--- config.mk ---
export PLATFORM = asap7
export DESIGN_NAME = firebird7_in_gate2_tessent_sib_sri_secure_ctrl_flat
export DESIGN_NICKNAME = d
export VERILOG_FILES = /design/src/rtl/firebird7_in_gate2_tessent_sib_sri_secure_ctrl_if.sv /design/src/rtl/firebird7_in_gate2_tessent_sib_sri_secure_ctrl.sv /design/src/flat_wrapper.sv
export SDC_FILE = /design/constraint.sdc
export NUM_CORES = 1
export LEC_CHECK = 0
export ABC_AREA = 1
export ABC_CLOCK_PERIOD_IN_PS = 252
export BUFFER_PORTS_ARGS = -buffer_cell BUFx2_ASAP7_75t_R
export CAP_MARGIN = 40
export CORE_MARGIN = 1.5
export CORE_UTILIZATION = 50
export CORNER = TC
export DETAILED_ROUTE_END_ITERATION = 7
export PLACE_DENSITY = 0.71
export SYNTH_ARGS = -nofsm -noshare
export SYNTH_HDL_FRONTEND = slang
export SYNTH_SLANG_ARGS = --single-unit
--- constraint.sdc ---
# times in ps, capacitances in fF
create_clock -name ijtag_tck -period 252 [get_ports ijtag_tck]
set_input_delay 50.4 -clock ijtag_tck [delete_from_list [all_inputs] [get_ports ijtag_tck]]
set_output_delay 50.4 -clock ijtag_tck [all_outputs]
set_load 2 [all_outputs]
--- src/rtl/firebird7_in_gate2_tessent_sib_sri_secure_ctrl_if.sv ---
// Scan-side and status signals of the keyed secure SIB controller.
// The master drives the IJTAG enables and scan-in; the slave returns scan-out and lock state.
interface firebird7_in_gate2_tessent_sib_sri_secure_ctrl_if #(
  parameter int unsigned CNT_W = 2
);
  logic             ijtag_sel;
  logic             ijtag_ce;
  logic             ijtag_se;
  logic             ijtag_ue;
  logic             ijtag_si;
  logic             ijtag_so;
  logic             mux_select;
  logic             unlocked;
  logic             lockout;
  logic [CNT_W-1:0] fail_count;

  modport master (
    output ijtag_sel, ijtag_ce, ijtag_se, ijtag_ue, ijtag_si,
    input  ijtag_so, mux_select, unlocked, lockout, fail_count
  );

  modport slave (
    input  ijtag_sel, ijtag_ce, ijtag_se, ijtag_ue, ijtag_si,
    output ijtag_so, mux_select, unlocked, lockout, fail_count
  );
endinterface

--- src/rtl/firebird7_in_gate2_tessent_sib_sri_secure_ctrl.sv ---
// Keyed secure SIB: opens the protected sub-segment only after a matching key update,
// with sticky lockout after MAX_FAILS wrong keys. FIREBIRD7_IN_GATE2_SIB_STATUS_CAPTURE_EN adds status capture.
module firebird7_in_gate2_tessent_sib_sri_secure_ctrl #(
  parameter int unsigned             KEY_WIDTH = 16,
  parameter int unsigned             CNT_W     = 2,
  parameter int unsigned             MAX_FAILS = 3,
  parameter logic [KEY_WIDTH-1:0]    KEY_VALUE = KEY_WIDTH'(16'hA5C3)
) (
  input logic ijtag_tck,
  input logic ijtag_reset,
  firebird7_in_gate2_tessent_sib_sri_secure_ctrl_if.slave bus
);

  localparam logic [1:0] LOCKED   = 2'd0;
  localparam logic [1:0] UNLOCKED = 2'd1;
  localparam logic [1:0] LOCKOUT  = 2'd2;

  localparam logic [CNT_W-1:0] FAIL_MAX = CNT_W'(MAX_FAILS);

  logic [1:0]           state;
  logic [1:0]           state_nxt;
  logic [KEY_WIDTH-1:0] key_sr;
  logic [KEY_WIDTH-1:0] key_nxt;
  logic                 sib_sr;
  logic                 sib_nxt;
  logic                 mux_select;
  logic                 mux_nxt;
  logic [CNT_W-1:0]     fail_count;
  logic [CNT_W-1:0]     fail_nxt;
  logic [CNT_W-1:0]     fail_inc;
  logic                 unlocked;
  logic                 lockout;
  logic [KEY_WIDTH-1:0] status_word;

  logic cap_en;
  logic shf_en;
  logic upd_en;
  logic key_ok;
  logic key_zero;

  assign cap_en   = bus.ijtag_sel & bus.ijtag_ce;
  assign shf_en   = bus.ijtag_sel & bus.ijtag_se & ~bus.ijtag_ce;
  assign upd_en   = bus.ijtag_sel & bus.ijtag_ue;
  assign key_ok   = (key_sr == KEY_VALUE);
  assign key_zero = (key_sr == '0);
  assign fail_inc = fail_count + CNT_W'(1);

  // Word loaded into the key register on capture
  always_comb begin
    status_word = '0;
`ifdef FIREBIRD7_IN_GATE2_SIB_STATUS_CAPTURE_EN
    status_word[0]         = unlocked;
    status_word[1]         = lockout;
    status_word[CNT_W+1:2] = fail_count;
`endif
  end

  // Scan path: capture takes priority over shift
  always_comb begin
    key_nxt = key_sr;
    sib_nxt = sib_sr;
    if (cap_en) begin
      key_nxt = status_word;
      sib_nxt = mux_select;
    end else if (shf_en) begin
      key_nxt = {bus.ijtag_si, key_sr[KEY_WIDTH-1:1]};
      sib_nxt = key_sr[0];
    end
  end

  // Lock FSM next state and registered-output next values; update sees pre-edge key/sib
  always_comb begin
    state_nxt = state;
    mux_nxt   = mux_select;
    fail_nxt  = fail_count;
    case (state)
      LOCKED: begin
        mux_nxt = 1'b0;
        if (upd_en) begin
          if (key_ok) begin
            state_nxt = UNLOCKED;
            mux_nxt   = sib_sr;
            fail_nxt  = '0;
          end else if (!key_zero && (fail_count < FAIL_MAX)) begin
            fail_nxt = fail_inc;
            if (fail_inc == FAIL_MAX) begin
              state_nxt = LOCKOUT;
            end
          end
        end
      end
      UNLOCKED: begin
        if (upd_en) begin
          if (key_zero) begin
            state_nxt = LOCKED;
            mux_nxt   = 1'b0;
          end else begin
            mux_nxt = sib_sr;
          end
        end
      end
      LOCKOUT: begin
        mux_nxt  = 1'b0;
        fail_nxt = FAIL_MAX;
      end
      default: begin
        state_nxt = LOCKED;
        mux_nxt   = 1'b0;
      end
    endcase
  end

  // State and output registers; reset overrides every enable
  always_ff @(posedge ijtag_tck) begin
    if (ijtag_reset) begin
      state      <= LOCKED;
      key_sr     <= '0;
      sib_sr     <= 1'b0;
      mux_select <= 1'b0;
      fail_count <= '0;
      unlocked   <= 1'b0;
      lockout    <= 1'b0;
    end else begin
      state      <= state_nxt;
      key_sr     <= key_nxt;
      sib_sr     <= sib_nxt;
      mux_select <= mux_nxt;
      fail_count <= fail_nxt;
      unlocked   <= (state_nxt == UNLOCKED);
      lockout    <= (state_nxt == LOCKOUT);
    end
  end

  assign bus.ijtag_so   = sib_sr;
  assign bus.mux_select = mux_select;
  assign bus.unlocked   = unlocked;
  assign bus.lockout    = lockout;
  assign bus.fail_count = fail_count;

endmodule

--- src/flat_wrapper.sv ---
// flat-port wrapper written by rule: the top's interface ports become plain ports
module firebird7_in_gate2_tessent_sib_sri_secure_ctrl_flat 
#(
  parameter int unsigned             KEY_WIDTH = 16,
  parameter int unsigned             CNT_W     = 2,
  parameter int unsigned             MAX_FAILS = 3,
  parameter logic [KEY_WIDTH-1:0]    KEY_VALUE = KEY_WIDTH'(16'hA5C3)
)
  (ijtag_tck, ijtag_reset, bus_ijtag_sel, bus_ijtag_ce, bus_ijtag_se, bus_ijtag_ue, bus_ijtag_si, bus_ijtag_so, bus_mux_select, bus_unlocked, bus_lockout, bus_fail_count);
  firebird7_in_gate2_tessent_sib_sri_secure_ctrl_if #(.CNT_W(CNT_W)) bus_i ();
  input logic ijtag_tck;
  input logic ijtag_reset;
  input wire logic [$bits(bus_i.ijtag_sel)-1:0] bus_ijtag_sel;
  input wire logic [$bits(bus_i.ijtag_ce)-1:0] bus_ijtag_ce;
  input wire logic [$bits(bus_i.ijtag_se)-1:0] bus_ijtag_se;
  input wire logic [$bits(bus_i.ijtag_ue)-1:0] bus_ijtag_ue;
  input wire logic [$bits(bus_i.ijtag_si)-1:0] bus_ijtag_si;
  output wire logic [$bits(bus_i.ijtag_so)-1:0] bus_ijtag_so;
  output wire logic [$bits(bus_i.mux_select)-1:0] bus_mux_select;
  output wire logic [$bits(bus_i.unlocked)-1:0] bus_unlocked;
  output wire logic [$bits(bus_i.lockout)-1:0] bus_lockout;
  output wire logic [$bits(bus_i.fail_count)-1:0] bus_fail_count;
  assign bus_i.ijtag_sel = bus_ijtag_sel;
  assign bus_i.ijtag_ce = bus_ijtag_ce;
  assign bus_i.ijtag_se = bus_ijtag_se;
  assign bus_i.ijtag_ue = bus_ijtag_ue;
  assign bus_i.ijtag_si = bus_ijtag_si;
  assign bus_ijtag_so = bus_i.ijtag_so;
  assign bus_mux_select = bus_i.mux_select;
  assign bus_unlocked = bus_i.unlocked;
  assign bus_lockout = bus_i.lockout;
  assign bus_fail_count = bus_i.fail_count;
  firebird7_in_gate2_tessent_sib_sri_secure_ctrl #(.KEY_WIDTH(KEY_WIDTH), .CNT_W(CNT_W), .MAX_FAILS(MAX_FAILS), .KEY_VALUE(KEY_VALUE)) u_core (.ijtag_tck(ijtag_tck), .ijtag_reset(ijtag_reset), .bus(bus_i));
endmodule
==> Word level (Yosys, flattened, before mapping) <==
Index checks and enable logic that the tools add are counted.
{ "totals": {"output_inout_bits": 6, "register_bits": 24, "wordCells": 49} }
{ "classes": {"magnitude_cmp": 1, "n_eq_ne": 9, "bitwise": 5, "n_mux": 18, "addsub": 1, "n_reduce_logical": 8} }
{ "ops": {"columns": ["op", "count"], "rows": [
  ["$mux 2", 9],
  ["$eq 16x16->1 const B", 1],
  ["$logic_not 16->1", 1],
  ["$eq 2x2->1 const B", 3],
  ["$mux 1", 6],
  ["$pmux 2 s3", 1],
  ["$and 1x1->1", 4],
  ["$eq 2x1->1 const B", 2],
  ["$ne 2x1->1 const B", 2],
  ["$pmux 2 s2", 1],
  ["$reduce_bool 2->1", 2],
  ["$ne 3x1->1 const B", 1],
  ["$reduce_and 3->1", 1],
  ["$add 2x1->2 const B", 1],
  ["$logic_not 2->1", 1],
  ["$lt 2x2->1 const B", 1],
  ["$pmux 1 s2", 1],
  ["$reduce_or 2->1", 1],
  ["$logic_and 1x1->1", 1],
  ["$logic_not 1->1", 1],
  ["$not 1->1", 1]
]} }

==> Longest topological paths before layout <==
Gate-level depths: netlist of run 1.
{ "depth": {"depth_word": 8, "depth_mapped": 9, "mapped_depth_nobuf": 9} }

==> Worst setup path before layout of run 1 <==
No wires, ideal clock.
{ "synth_path": {"path_kind": "reg-to-reg", "from": "reg u_core.key_sr[2]", "to": "reg u_core.fail_count[0], in the netlist u_core.bus.fail_count[0]", "arrival_time_ps": 202.7, "setup_time_ps": 20.3, "path_slack_ps": 29.0, "n_path_buf": 0, "period_less_slack_ps": 223.0, "t_required_ps": 231.7, "stages_incl_launch_ff": 9, "path_cell_list": "DFFHQNx1 > NAND2x2 > NOR2x1 > NAND2x2 > OAI21x1 > NOR2x1 > OAI21x1 > AND2x2 > NOR2x2"} }
{ "synth_between": {"elab_chain_len": 5, "elab_cells_between_ends": 9, "classes_between": "eq/ne (2); mux (3); reduce/logical (4)"} }
{ "synth_lines": {"columns": ["item", "line_no", "text"], "rows": [
  ["start: declaration", "firebird7_in_gate2_tessent_sib_sri_secure_ctrl.sv:22", "logic [KEY_WIDTH-1:0] key_sr;"],
  ["start signal: assignment", "firebird7_in_gate2_tessent_sib_sri_secure_ctrl.sv:125", "key_sr <= key_nxt;"],
  ["$logic_not 16->1", "firebird7_in_gate2_tessent_sib_sri_secure_ctrl.sv:45", "assign key_zero = (key_sr == '0);"],
  ["$logic_not 1->1", "firebird7_in_gate2_tessent_sib_sri_secure_ctrl.sv:84", "end else if (!key_zero && (fail_count < FAIL_MAX)) begin"],
  ["$logic_and 1x1->1", "firebird7_in_gate2_tessent_sib_sri_secure_ctrl.sv:84", null],
  ["$ne 3x1->1 (no line)", null, null],
  ["$reduce_and 3->1 (no line)", null, null],
  ["end signal: assignment", "firebird7_in_gate2_tessent_sib_sri_secure_ctrl.sv:128", "fail_count <= fail_nxt;"],
  ["end: declaration", "firebird7_in_gate2_tessent_sib_sri_secure_ctrl.sv:28", "logic [CNT_W-1:0] fail_count;"]
]} }
Parallel ways exist; a longest one is shown, timed or not. The select of a mux whose other input is x is not followed.
A chain may end at the register's enable or synchronous reset.

==> Worst setup path in the final report of run 1 <==
{ "layout_path": {"from": "reg u_core.key_sr[2]", "to": "reg u_core.fail_count[1], in the netlist u_core.bus.fail_count[1]"} }
Same word-level chain as after synthesis.

==> summary.txt, run 1 <==
Finish
  – Share of cells above drive strength 1: 32.5%
  – Post-layout util: between 50 and 60%
  – Ant diodes: 0
  – Final Non-Filler Cells: 213
  – Final nets: 177
  – Syn-to-layout area delta: 12.2%

Routing
  – Post-route DRC: 0
  – Post-DRT Antenna Nets: 0
  – DRT iter0 DRCs: 14
  – Drt via density: 5.70
  – Drt first pass iters: 2
  – WL per Instance: 1.26 um
  – WL final: approximately 270 um
  – Via count: 1,214

Timing
  – Period utilization: 93.3%
  – Headroom to the max-slew limit: 73.4%
  – Final Slew Violations: 0
  – Unrepaired setup endpoints after global routing: false
  – Final setup vio count: 0
  – Final min period: 235 ps
  – F_max: 4250 MHz
  – Setup TNS: 0 ps
  – Final Hold Viols: 0
  – Worst slew pin tran: between 80 and 90 ps
  – Clock Skew: 4.75 ps

Clock network
  – Post-CTS sizing: 0
  – CTS tree: done
  – CTS H-tree depth: 1
  – Sink Count: 22
  – Post-CTS Hold Fix Bufs: 0
  – Clock Latency Late Sink: 50 ps
  – Clk slew on worst S/H paths: 41 ps
  – Post-CTS Repair Setup Buffers: 0
  – Num CTS Buffers: 3
  – Root buf cell: BUFx2
  – CTS max path bufs: 2

Place
  – IO Port Bufs: 12
  – Dpl hpwl: 209 um
  – Gp weighted congestion: between 0.4 and 0.5
  – Cell Count Post-Placement: 209

Global routing
  – Grt ovf: 0
  – Largest net degree at the start of global routing: 33
  – Total GRT Usage: roughly 4.4%
  – First-pass GRT wire length: 465 um
  – Vias in the first global route: between 1,000 and 1,500

Yosys
  – Yosys warning total: 1
  – Synth top area share: 34.5%
  – Post-synth top area cell: DFFHQNx1
  – Syn Area/Cell: 0.119 um^2
  – Synth async-reset ratio: 0%
  – Sequential-to-total area share from yosys stat: 34.5%
  – Top post-synthesis cells by count: 30 x NAND2x1, 25 x INVx1, 22 x DFFHQNx1, 19 x NOR2x1, 15 x OA211x2
  – Syn nets: 163
  – Synth unique cells: 23
  – Predominant post-synthesis flop cell: DFFHQNx1
  – Top post-synthesis cells by area: DFFHQNx1 34%, NAND2x1 14%, OA211x2 9.4%, NOR2x1 8.9%, INVx1 5.9%
  – Seq cells post-synth: 22
  – Post-Syn Area: around 19 um^2
  – Cells after Synth: 156
  – Count leader, synth: NAND2x1

Critical path
  – Worst setup SP type: register
  – FF-to-FF End: u_core.bus.fail_count[1]
  – Worst Setup End Kind: register
  – Crit path to: u_core.bus.fail_count[1]
  – Worst-path fanout max: 4
  – Crit path DAT: around 270 ps
  – Worst r2r path cells: 8
  – Setup crit start: u_core.key_sr[2]
  – Worst R2R Start: u_core.key_sr[2]
  – CP required: 289 ps
  – Reg2reg setup slack: 17 ps
  – CP Class: register to register

Worst hold path
  – Tightest Hold Check Type: input port to register

Power and ir drop
  – PD cells: 9840 nW/um^2
  – P_leak: 18.2 nW
  – Worst IR Drop VDD: 3.42 mV
  – Total power: 0.000206 W

Die
  – Initial Utilization: 51.8%
  – Chip height: around 9 um
  – Die area: 82.8 um^2
  – IO Pins: 13
  – Die Wd: 9.10 um
  – Core ar.: 35.9 um^2
  – Site row count: 22

Outcome
  – Outcome: finished clean

Run
  – Maxcap violations: 0
[through the flow]
step | area (um^2) | hold WS, ps | setup slack, ps
2_1_floorplan | 18.6 | 47.8 | 29.0
3_3_place_gp | 20.6 | 60.8 | 23.9
3_5_place_dp | 20.6 | 62.7 | 19.2
4_1_cts | 20.9 | 14.8 | 14.8
5_1_grt | 20.9 | 13.6 | 7.60
6_report | 20.9 | 15.8 | 16.9
[power breakdown]
group	switching, W	internal (W)	total [W]
Combinational	0.0000235	0.0000199	0.0000434
Sequential	0.00000630	0.000108	0.000115
Clock	0.0000334	0.0000141	0.0000475
[final cells by class]
class / instances / area (um^2)
Fill cell: 197 / 15.0
Multi-Input combinational cell: 103 / 10.6
Sequential cell: 22 / 6.42
Tap cell: 44 / 1.28
Inverter: 27 / 1.22
Timing Repair Buffer: 13 / 1.02
Clock buffer: 3 / 0.219
Clock inverter: 1 / 0.0729
[cells in the final DEF (no fill, tap or decap), drive strengths merged]
| cell type | n |
|---|---|
| NOR2 | 21 |
| OAI21 | 5 |
| OR4 | 1 |
| OA211 | 15 |
| AND2 | 10 |
| AO21 | 4 |
| DFFHQN | 22 |
| INV | 28 |
| AOI221 | 1 |
| NAND2 | 36 |
| AND3 | 2 |
| OA21 | 2 |
| AOI21 | 3 |
| XOR2 | 1 |
| BUF | 16 |
| NOR3 | 1 |
| NAND3 | 1 |
[registers in the layout, summed over array words and instances, names as in the netlist]
register	cells
u_core.bus.ijtag_so	1
u_core.bus.unlocked	1
u_core.bus.fail_count	2
u_core.state	1
u_core.bus.mux_select	1
u_core.key_sr	16
[cell families after synthesis]
kind of cell / Yosys count / share of synthesized area [%]
flops: 22 / 34.5
xor+xnor: 1 / 0.862
buf+inv: 31 / 8.31
simple gates: 72 / 37.9
compound gates: 30 / 18.5
[critical path, stage by stage (launching register included)]
cell	delay, ps
DFFHQNx1	78
NAND2x2	25
NOR2x1	20
NAND2x2	18
OAI21x1	11
NOR2x1	13
OAI21x1	18
AND2x2	30
NOR2x2	10
[per-layer routing]
layer	track usage (%)	vias to the layer above	wire (um)
M1	-	515	-
M2	8.93	654	107
M3	9.39	33	140
M4	1.94	12	10
M5	1.22	0	10
M6	0	0	0
M7	0	-	0
[worst min-delay path by stage]
stage,slack (ps),endpoint,depth (start not counted),start
final,16,u_core.bus.unlocked,2,ijtag_reset
after global routing,14,u_core.bus.unlocked,2,ijtag_reset
after floorplan,48,u_core.bus.unlocked,1,ijtag_reset
after global placement,61,u_core.bus.ijtag_so,1,u_core.bus.mux_select
after CTS,15,u_core.bus.unlocked,2,ijtag_reset
after detailed placement,63,u_core.bus.ijtag_so,1,u_core.bus.mux_select
Note: power is estimated with default switching activity, not from simulation.
==> inputs of run 2 (changes only) <==
--- a/config.mk
+++ b/config.mk
@@ -9,7 +9,7 @@
 export ABC_CLOCK_PERIOD_IN_PS = 252
 export BUFFER_PORTS_ARGS = -buffer_cell BUFx2_ASAP7_75t_R
 export CAP_MARGIN = 40
-export CORE_MARGIN = 1.5
+export CORE_MARGIN = 0.75
 export CORE_UTILIZATION = 50
 export CORNER = TC
 export DETAILED_ROUTE_END_ITERATION = 7
==> summary.txt, run 2 (synthesis gave the netlist of run 1 again) <==
Outcome
  – Outcome: finished clean

Finish
  – Post-route cell area: 20.8 um^2 (-0.35%)
  – Largest register FFs: 16 (unchanged)
  – Most common cell after layout, fill and taps aside: NAND2x1
  – Most frequent cells in the layout: 30 x NAND2x1, 25 x INVx1, 22 x DFFHQNx1
  – Ant diodes: 0 (unchanged)
  – Biggest register: u_core.key_sr
  – Syn-to-layout area delta: 11.8%
  – Share of cells above drive strength 1: 32.1% (-0.40 points)
  – Regs by FF count: u_core.key_sr (16), u_core.bus.fail_count (2)
  – Final nets: 177 (unchanged)

Die
  – Core ar.: 35.9 um^2 (unchanged)
  – Chip height: 7.60 um (-16%)
  – Die Wd: 7.60 um (-16%)
  – Initial Utilization: 51.8% (unchanged)
  – IO Pins: 13 (unchanged)
  – Die area: 57.7 um^2 (-30%)
  – Site row count: 22 (unchanged)

Global routing
  – Largest net degree at the start of global routing: 33 (unchanged)
  – Total GRT Usage: 6.15% (+1.7 points)
  – Grt ovf: 0 (unchanged)
  – First-pass GRT wire length: 465 um (unchanged)
  – Vias in the first global route: 1,179 (+1.6%)

Clock network
  – Clk slew on worst S/H paths: 36 ps (-5 ps)
  – Root buf cell: BUFx2
  – CTS tree: done
  – Post-CTS Repair Setup Buffers: 0 (unchanged)
  – CTS max path bufs: 2 (unchanged)
  – CTS H-tree depth: 1 (unchanged)
  – Clock Latency Late Sink: 47 ps (-3 ps)
  – Post-CTS Hold Fix Bufs: 0 (unchanged)
  – Post-CTS sizing: 0 (unchanged)
  – Num CTS Buffers: 3 (unchanged)
  – Sink Count: 22 (unchanged)

Worst hold path
  – Tightest Hold Check Type: input port to register

Routing
  – WL per Instance: 1.23 um (-2.9%)
  – DRT iter0 DRCs: 19 (+5)
  – Via count: 1,167 (-3.9%)
  – Post-DRT Antenna Nets: 0 (unchanged)
  – Post-route DRC: 0 (unchanged)
  – Drt first pass iters: 2 (unchanged)
  – Drt via density: 5.50 (-3.4%)
  – WL final: 260 um (-3.3%)

Timing
  – Headroom to the max-slew limit: 72.5% (-0.88 points)
  – F_max: 4350 MHz (+2.4%)
  – Final min period: 230 ps (-5.43 ps)
  – Worst Setup Slack, final: 22.4 ps (+5.43 ps)
  – Clock Skew: 3.30 ps (-1.45 ps)
  – Final Hold Viols: 0 (unchanged)
  – Min Hold Slack: 18.4 ps (+2.58 ps)
  – Unrepaired setup endpoints after global routing: false
  – Period utilization: 91.1% (-2.2 points)
  – Final Slew Violations: 0 (unchanged)
  – Setup TNS: 0 ps (unchanged)
  – Final setup vio count: 0 (unchanged)
  – Worst slew pin tran: 88.0 ps (+2.82 ps)

Critical path
  – CP Class: register to register
  – Crit-path max cell delay: 75 ps (-3 ps)
  – CP max-delay cell: DFFHQNx1
  – CP required: 288 ps (about the same)
  – Worst setup SP type: register
  – Crit path DAT: 266 ps (-7 ps)
  – Worst Setup End Kind: register
  – Worst-path fanout max: 4 (unchanged)
  – Cell Chain, Critical Path: NAND2x1 > NOR2x1 > NAND2x1 > OAI21x1 > NOR2x1 > OAI21x1 > AND2x2 > NOR2x2

Place
  – Gp weighted congestion: 0.483 (+1.3%)
  – Area after DPL: 20.6 um^2 (unchanged)
  – Dpl ws: 19.0 ps (-0.176 ps)
  – IO Port Bufs: 12 (unchanged)
  – Dpl hpwl: 204 um (-2.3%)

Run
  – Maxcap violations: 0 (unchanged)

Power and ir drop
  – P_leak: 18.1 nW (-0.42%)
  – PD cells: 9630 nW/um^2 (-2.2%)
  – Worst IR Drop VDD: 2.77 mV (-19%)
==> run 2: layout make-up <==
cell class | instances | area, um^2
clock buffer | 3 | 0.219
fill | 208 | 15.1
inverter | 27 | 1.22
multi-input combinational | 103 | 10.6
sequential | 22 | 6.42
tap | 44 | 1.28
timing repair buffer | 13 | 1.02
==> run 2: per-stage QoR <==
stage / power, W / cells / utilization [%]
3_5_place_dp: 0.000163 / 209 / 57.3
6_report: 0.000200 / 212 / 57.9
2_1_floorplan: 0.000156 / 156 / -
4_1_cts: 0.000202 / 212 / 57.9
5_1_grt: 0.000208 / 212 / 57.9
3_3_place_gp: 0.000162 / 209 / 57.3
==> run 2: power by group <==
part	total (W)	leakage (nW)	internal [W]	switching, W
clock network	0.0000422	0.205	0.0000125	0.0000297
logic	0.0000436	13.0	0.0000199	0.0000236
registers	0.000115	4.87	0.000108	0.00000620
==> run 2: path summary, 6_finish.rpt <==
kind,startpoint,to,slack (ps),depth (start not counted)
worst max-delay path,u_core.key_sr[15],u_core.bus.fail_count[1],22,8
worst min-delay path,ijtag_reset,u_core.bus.unlocked,18,2
worst max register to register,u_core.key_sr[15],u_core.bus.fail_count[1],22,8
worst min register to register,u_core.state[1],u_core.state[1],62,1
==> run 2: per-layer routing <==
layer | wire length [um] | global-route usage (%)
M7 | 0 | 0
M3 | 129 | 13.0
M5 | 9 | 1.68
M6 | 0 | 0
M2 | 113 | 13.2
M4 | 8 | 1.88
==> run 2: critical path: cells and delay by family, from the launching register on <==
kind               cells  cell delay, ps
and+or+nand+nor        6             111
AOI/OAI and AO/OA      2              31
DFF                    1              75
==> inputs of run 3 (changes only) <==
--- a/config.mk
+++ b/config.mk
@@ -10,10 +10,10 @@
 export BUFFER_PORTS_ARGS = -buffer_cell BUFx2_ASAP7_75t_R
 export CAP_MARGIN = 40
 export CORE_MARGIN = 0.75
-export CORE_UTILIZATION = 50
+export CORE_UTILIZATION = 52
 export CORNER = TC
 export DETAILED_ROUTE_END_ITERATION = 7
-export PLACE_DENSITY = 0.71
+export PLACE_DENSITY = 0.73
 export SYNTH_ARGS = -nofsm -noshare
 export SYNTH_HDL_FRONTEND = slang
 export SYNTH_SLANG_ARGS = --single-unit
==> summary.txt, run 3 (synthesis gave the netlist of run 1 again) <==
Clock network
  – Post-CTS Repair Setup Buffers: 0 (unchanged)
  – Clk slew on worst S/H paths: 40 ps (+4 ps)
  – Clock Latency Late Sink: 48 ps (+2 ps)
  – CTS max path bufs: 2 (unchanged)
  – Num CTS Buffers: 3 (unchanged)
  – Post-CTS Hold Fix Bufs: 0 (unchanged)
  – Root buf cell: BUFx2
  – Post-CTS sizing: 0 (unchanged)
  – CTS tree: done
  – Sink Count: 22 (unchanged)
  – CTS H-tree depth: 1 (unchanged)

Timing
  – Period utilization: 93.7% (+2.6 points)
  – Headroom to the max-slew limit: 72.8% (+0.34 points)
  – Worst slew pin tran: 86.9 ps (-1.09 ps)
  – Clock Skew: 3.85 ps (+0.546 ps)
  – Final setup vio count: 0 (unchanged)
  – Final Slew Violations: 0 (unchanged)
  – Unrepaired setup endpoints after global routing: false
  – F_max: 4240 MHz (-2.7%)
  – Final min period: 236 ps (+6.46 ps)
  – Final Hold Viols: 0 (unchanged)
  – Setup TNS: 0 ps (unchanged)

Finish
  – Most common cell after layout, fill and taps aside: NAND2x1
  – Largest register FFs: 16 (unchanged)
  – Fillcell total: 200 (-3.8%)
  – Final Non-Filler Cells: 212 (unchanged)
  – Final nets: 178 (+0.56%)
  – Biggest register: u_core.key_sr
  – Multi-input logic area: 10.6 um^2 (unchanged)
  – Storage element area: 6.42 um^2 (unchanged)
  – Ant diodes: 0 (unchanged)
  – Share of cells above drive strength 1: 32.9% (+0.80 points)
  – Syn-to-layout area delta: 12.9%
  – Regs by FF count: u_core.key_sr (16), u_core.bus.fail_count (2)
  – Post-route cell area: 21.0 um^2 (+0.98%)
  – Most frequent cells in the layout: 30 x NAND2x1, 25 x INVx1, 22 x DFFHQNx1

Routing
  – Drt first pass iters: 2 (unchanged)
  – DRT M2 WL: 108 um (-4.4%)
  – Via count: 1,160 (-0.60%)
  – Post-DRT Antenna Nets: 0 (unchanged)
  – M4 wire length: 13 um (+63%)
  – Post-route DRC: 0 (unchanged)
  – Drt via density: 5.47 (-0.60%)
  – WL per Instance: 1.23 um (unchanged)
  – DRT iter0 DRCs: 11 (-8)
  – M3 WL post-DR: 136 um (+5.4%)
  – WL final: 260 um (unchanged)

Die
  – Die area: 56.0 um^2 (-3.1%)
  – Core ar.: 33.7 um^2 (-6.2%)
  – Chip height: 7.48 um (-1.6%)
  – IO Pins: 13 (unchanged)
  – Initial Utilization: 55.2% (+3.5 points)
  – Die Wd: 7.48 um (-1.6%)
  – Site row count: 21 (-4.5%)

Global routing
  – Total GRT Usage: 6.27% (+0.12 points)
  – Largest net degree at the start of global routing: 17 (-48%)
  – Vias in the first global route: 1,170 (-0.76%)
  – First-pass GRT wire length: 478 um (+2.8%)
  – Grt ovf: 0 (unchanged)

Power and ir drop
  – PD cells: 10,000 nW/um^2 (+4.1%)
  – Total power: 0.000211 W (+5.1%)
  – Worst IR Drop VDD: 2.76 mV (-0.23%)
  – P_leak: 18.6 nW (+2.5%)

Critical path
  – CP Class: register to register
  – CP required: 289 ps (about the same)
  – Buf+Inv Stages, Crit Path: 0 (unchanged)
  – Worst-path fanout max: 4 (unchanged)
  – Cell Chain, Critical Path: NAND2x1 > NOR2x1 > NAND2x2 > OAI21x1 > NOR2x1 > OAI21x1 > AND2x2 > NOR2x2
  – Crit path DAT: 273 ps (+8 ps)
  – Crit-path max cell delay: 71 ps (-4 ps)
  – Worst Setup End Kind: register
  – Worst setup SP type: register
  – Delay-heaviest family, CP: simple AND/OR/NAND/NOR gates
  – CP max-delay cell: DFFHQNx1

Run
  – Maxcap violations: 0 (unchanged)

Place
  – Area after DPL: 20.7 um^2 (+0.42%)
  – Cell Count Post-Placement: 208 (-0.48%)
  – Dpl hpwl: 214 um (+5.1%)
  – Gp weighted congestion: 0.492 (+1.8%)
  – IO Port Bufs: 12 (unchanged)

Outcome
  – Outcome: finished clean

Worst hold path
  – Tightest Hold Check Type: input port to register
-- run 3: cell types whose count changed in the layout (fill, tap and decap cells not counted) --
cell    change
BUFx4f      +1
BUFx6f      +1
-- run 3: routing by layer --
metal	part of all wire [%]	track usage, %	vias up
M7	0	0	-
M6	0	0	0
M5	0.38	1.32	0
M4	5.0	1.47	5
M3	52	13.3	25
M2	42	14.2	613
M1	-	-	517
-- run 3: worst paths after layout --
path,cells past startpoint,slack (ps),startpoint,endpoint
max,8,16,u_core.key_sr[12],u_core.bus.fail_count[0]
max reg2reg,8,16,u_core.key_sr[12],u_core.bus.fail_count[0]
min,2,17,ijtag_reset,u_core.bus.unlocked
min reg2reg,1,59,u_core.bus.mux_select,u_core.bus.ijtag_so
-- run 3: area by class of cell --
| cell class | count | area share, % |
|---|---|---|
| Inverter | 27 | 5.83 |
| Sequential cell | 22 | 30.5 |
| Multi-Input combinational cell | 103 | 50.7 |
| Clock buffer | 4 | 1.60 |
| Tap cell | 42 | 5.83 |
| Timing Repair Buffer | 14 | 5.55 |
-- run 3: through the flow --
stage | hold slack, ps | util [%] | setup slack [ps]
floorplan | 47.8 | - | 29.0
global placement | 60.2 | 61.4 | 24.6
detailed placement | 61.2 | 61.4 | 20.5
CTS | 16.7 | 62.4 | 17.6
global route | 16.9 | 62.4 | 5.03
finish | 16.6 | 62.4 | 15.9
-- run 3: worst register-to-register path: stages (launching register included) --
cell      delay, ps
DFFHQNx1         71
NAND2x1          29
NOR2x1           23
NAND2x2          17
OAI21x1          12
NOR2x1           13
OAI21x1          18
AND2x2           31
NOR2x2           11
-- run 3: report_power, final --
group	internal, W	switching, W
clock	0.0000196	0.0000325
sequential	0.000108	0.00000626
combinational	0.0000203	0.0000237
total	0.000148	0.0000625
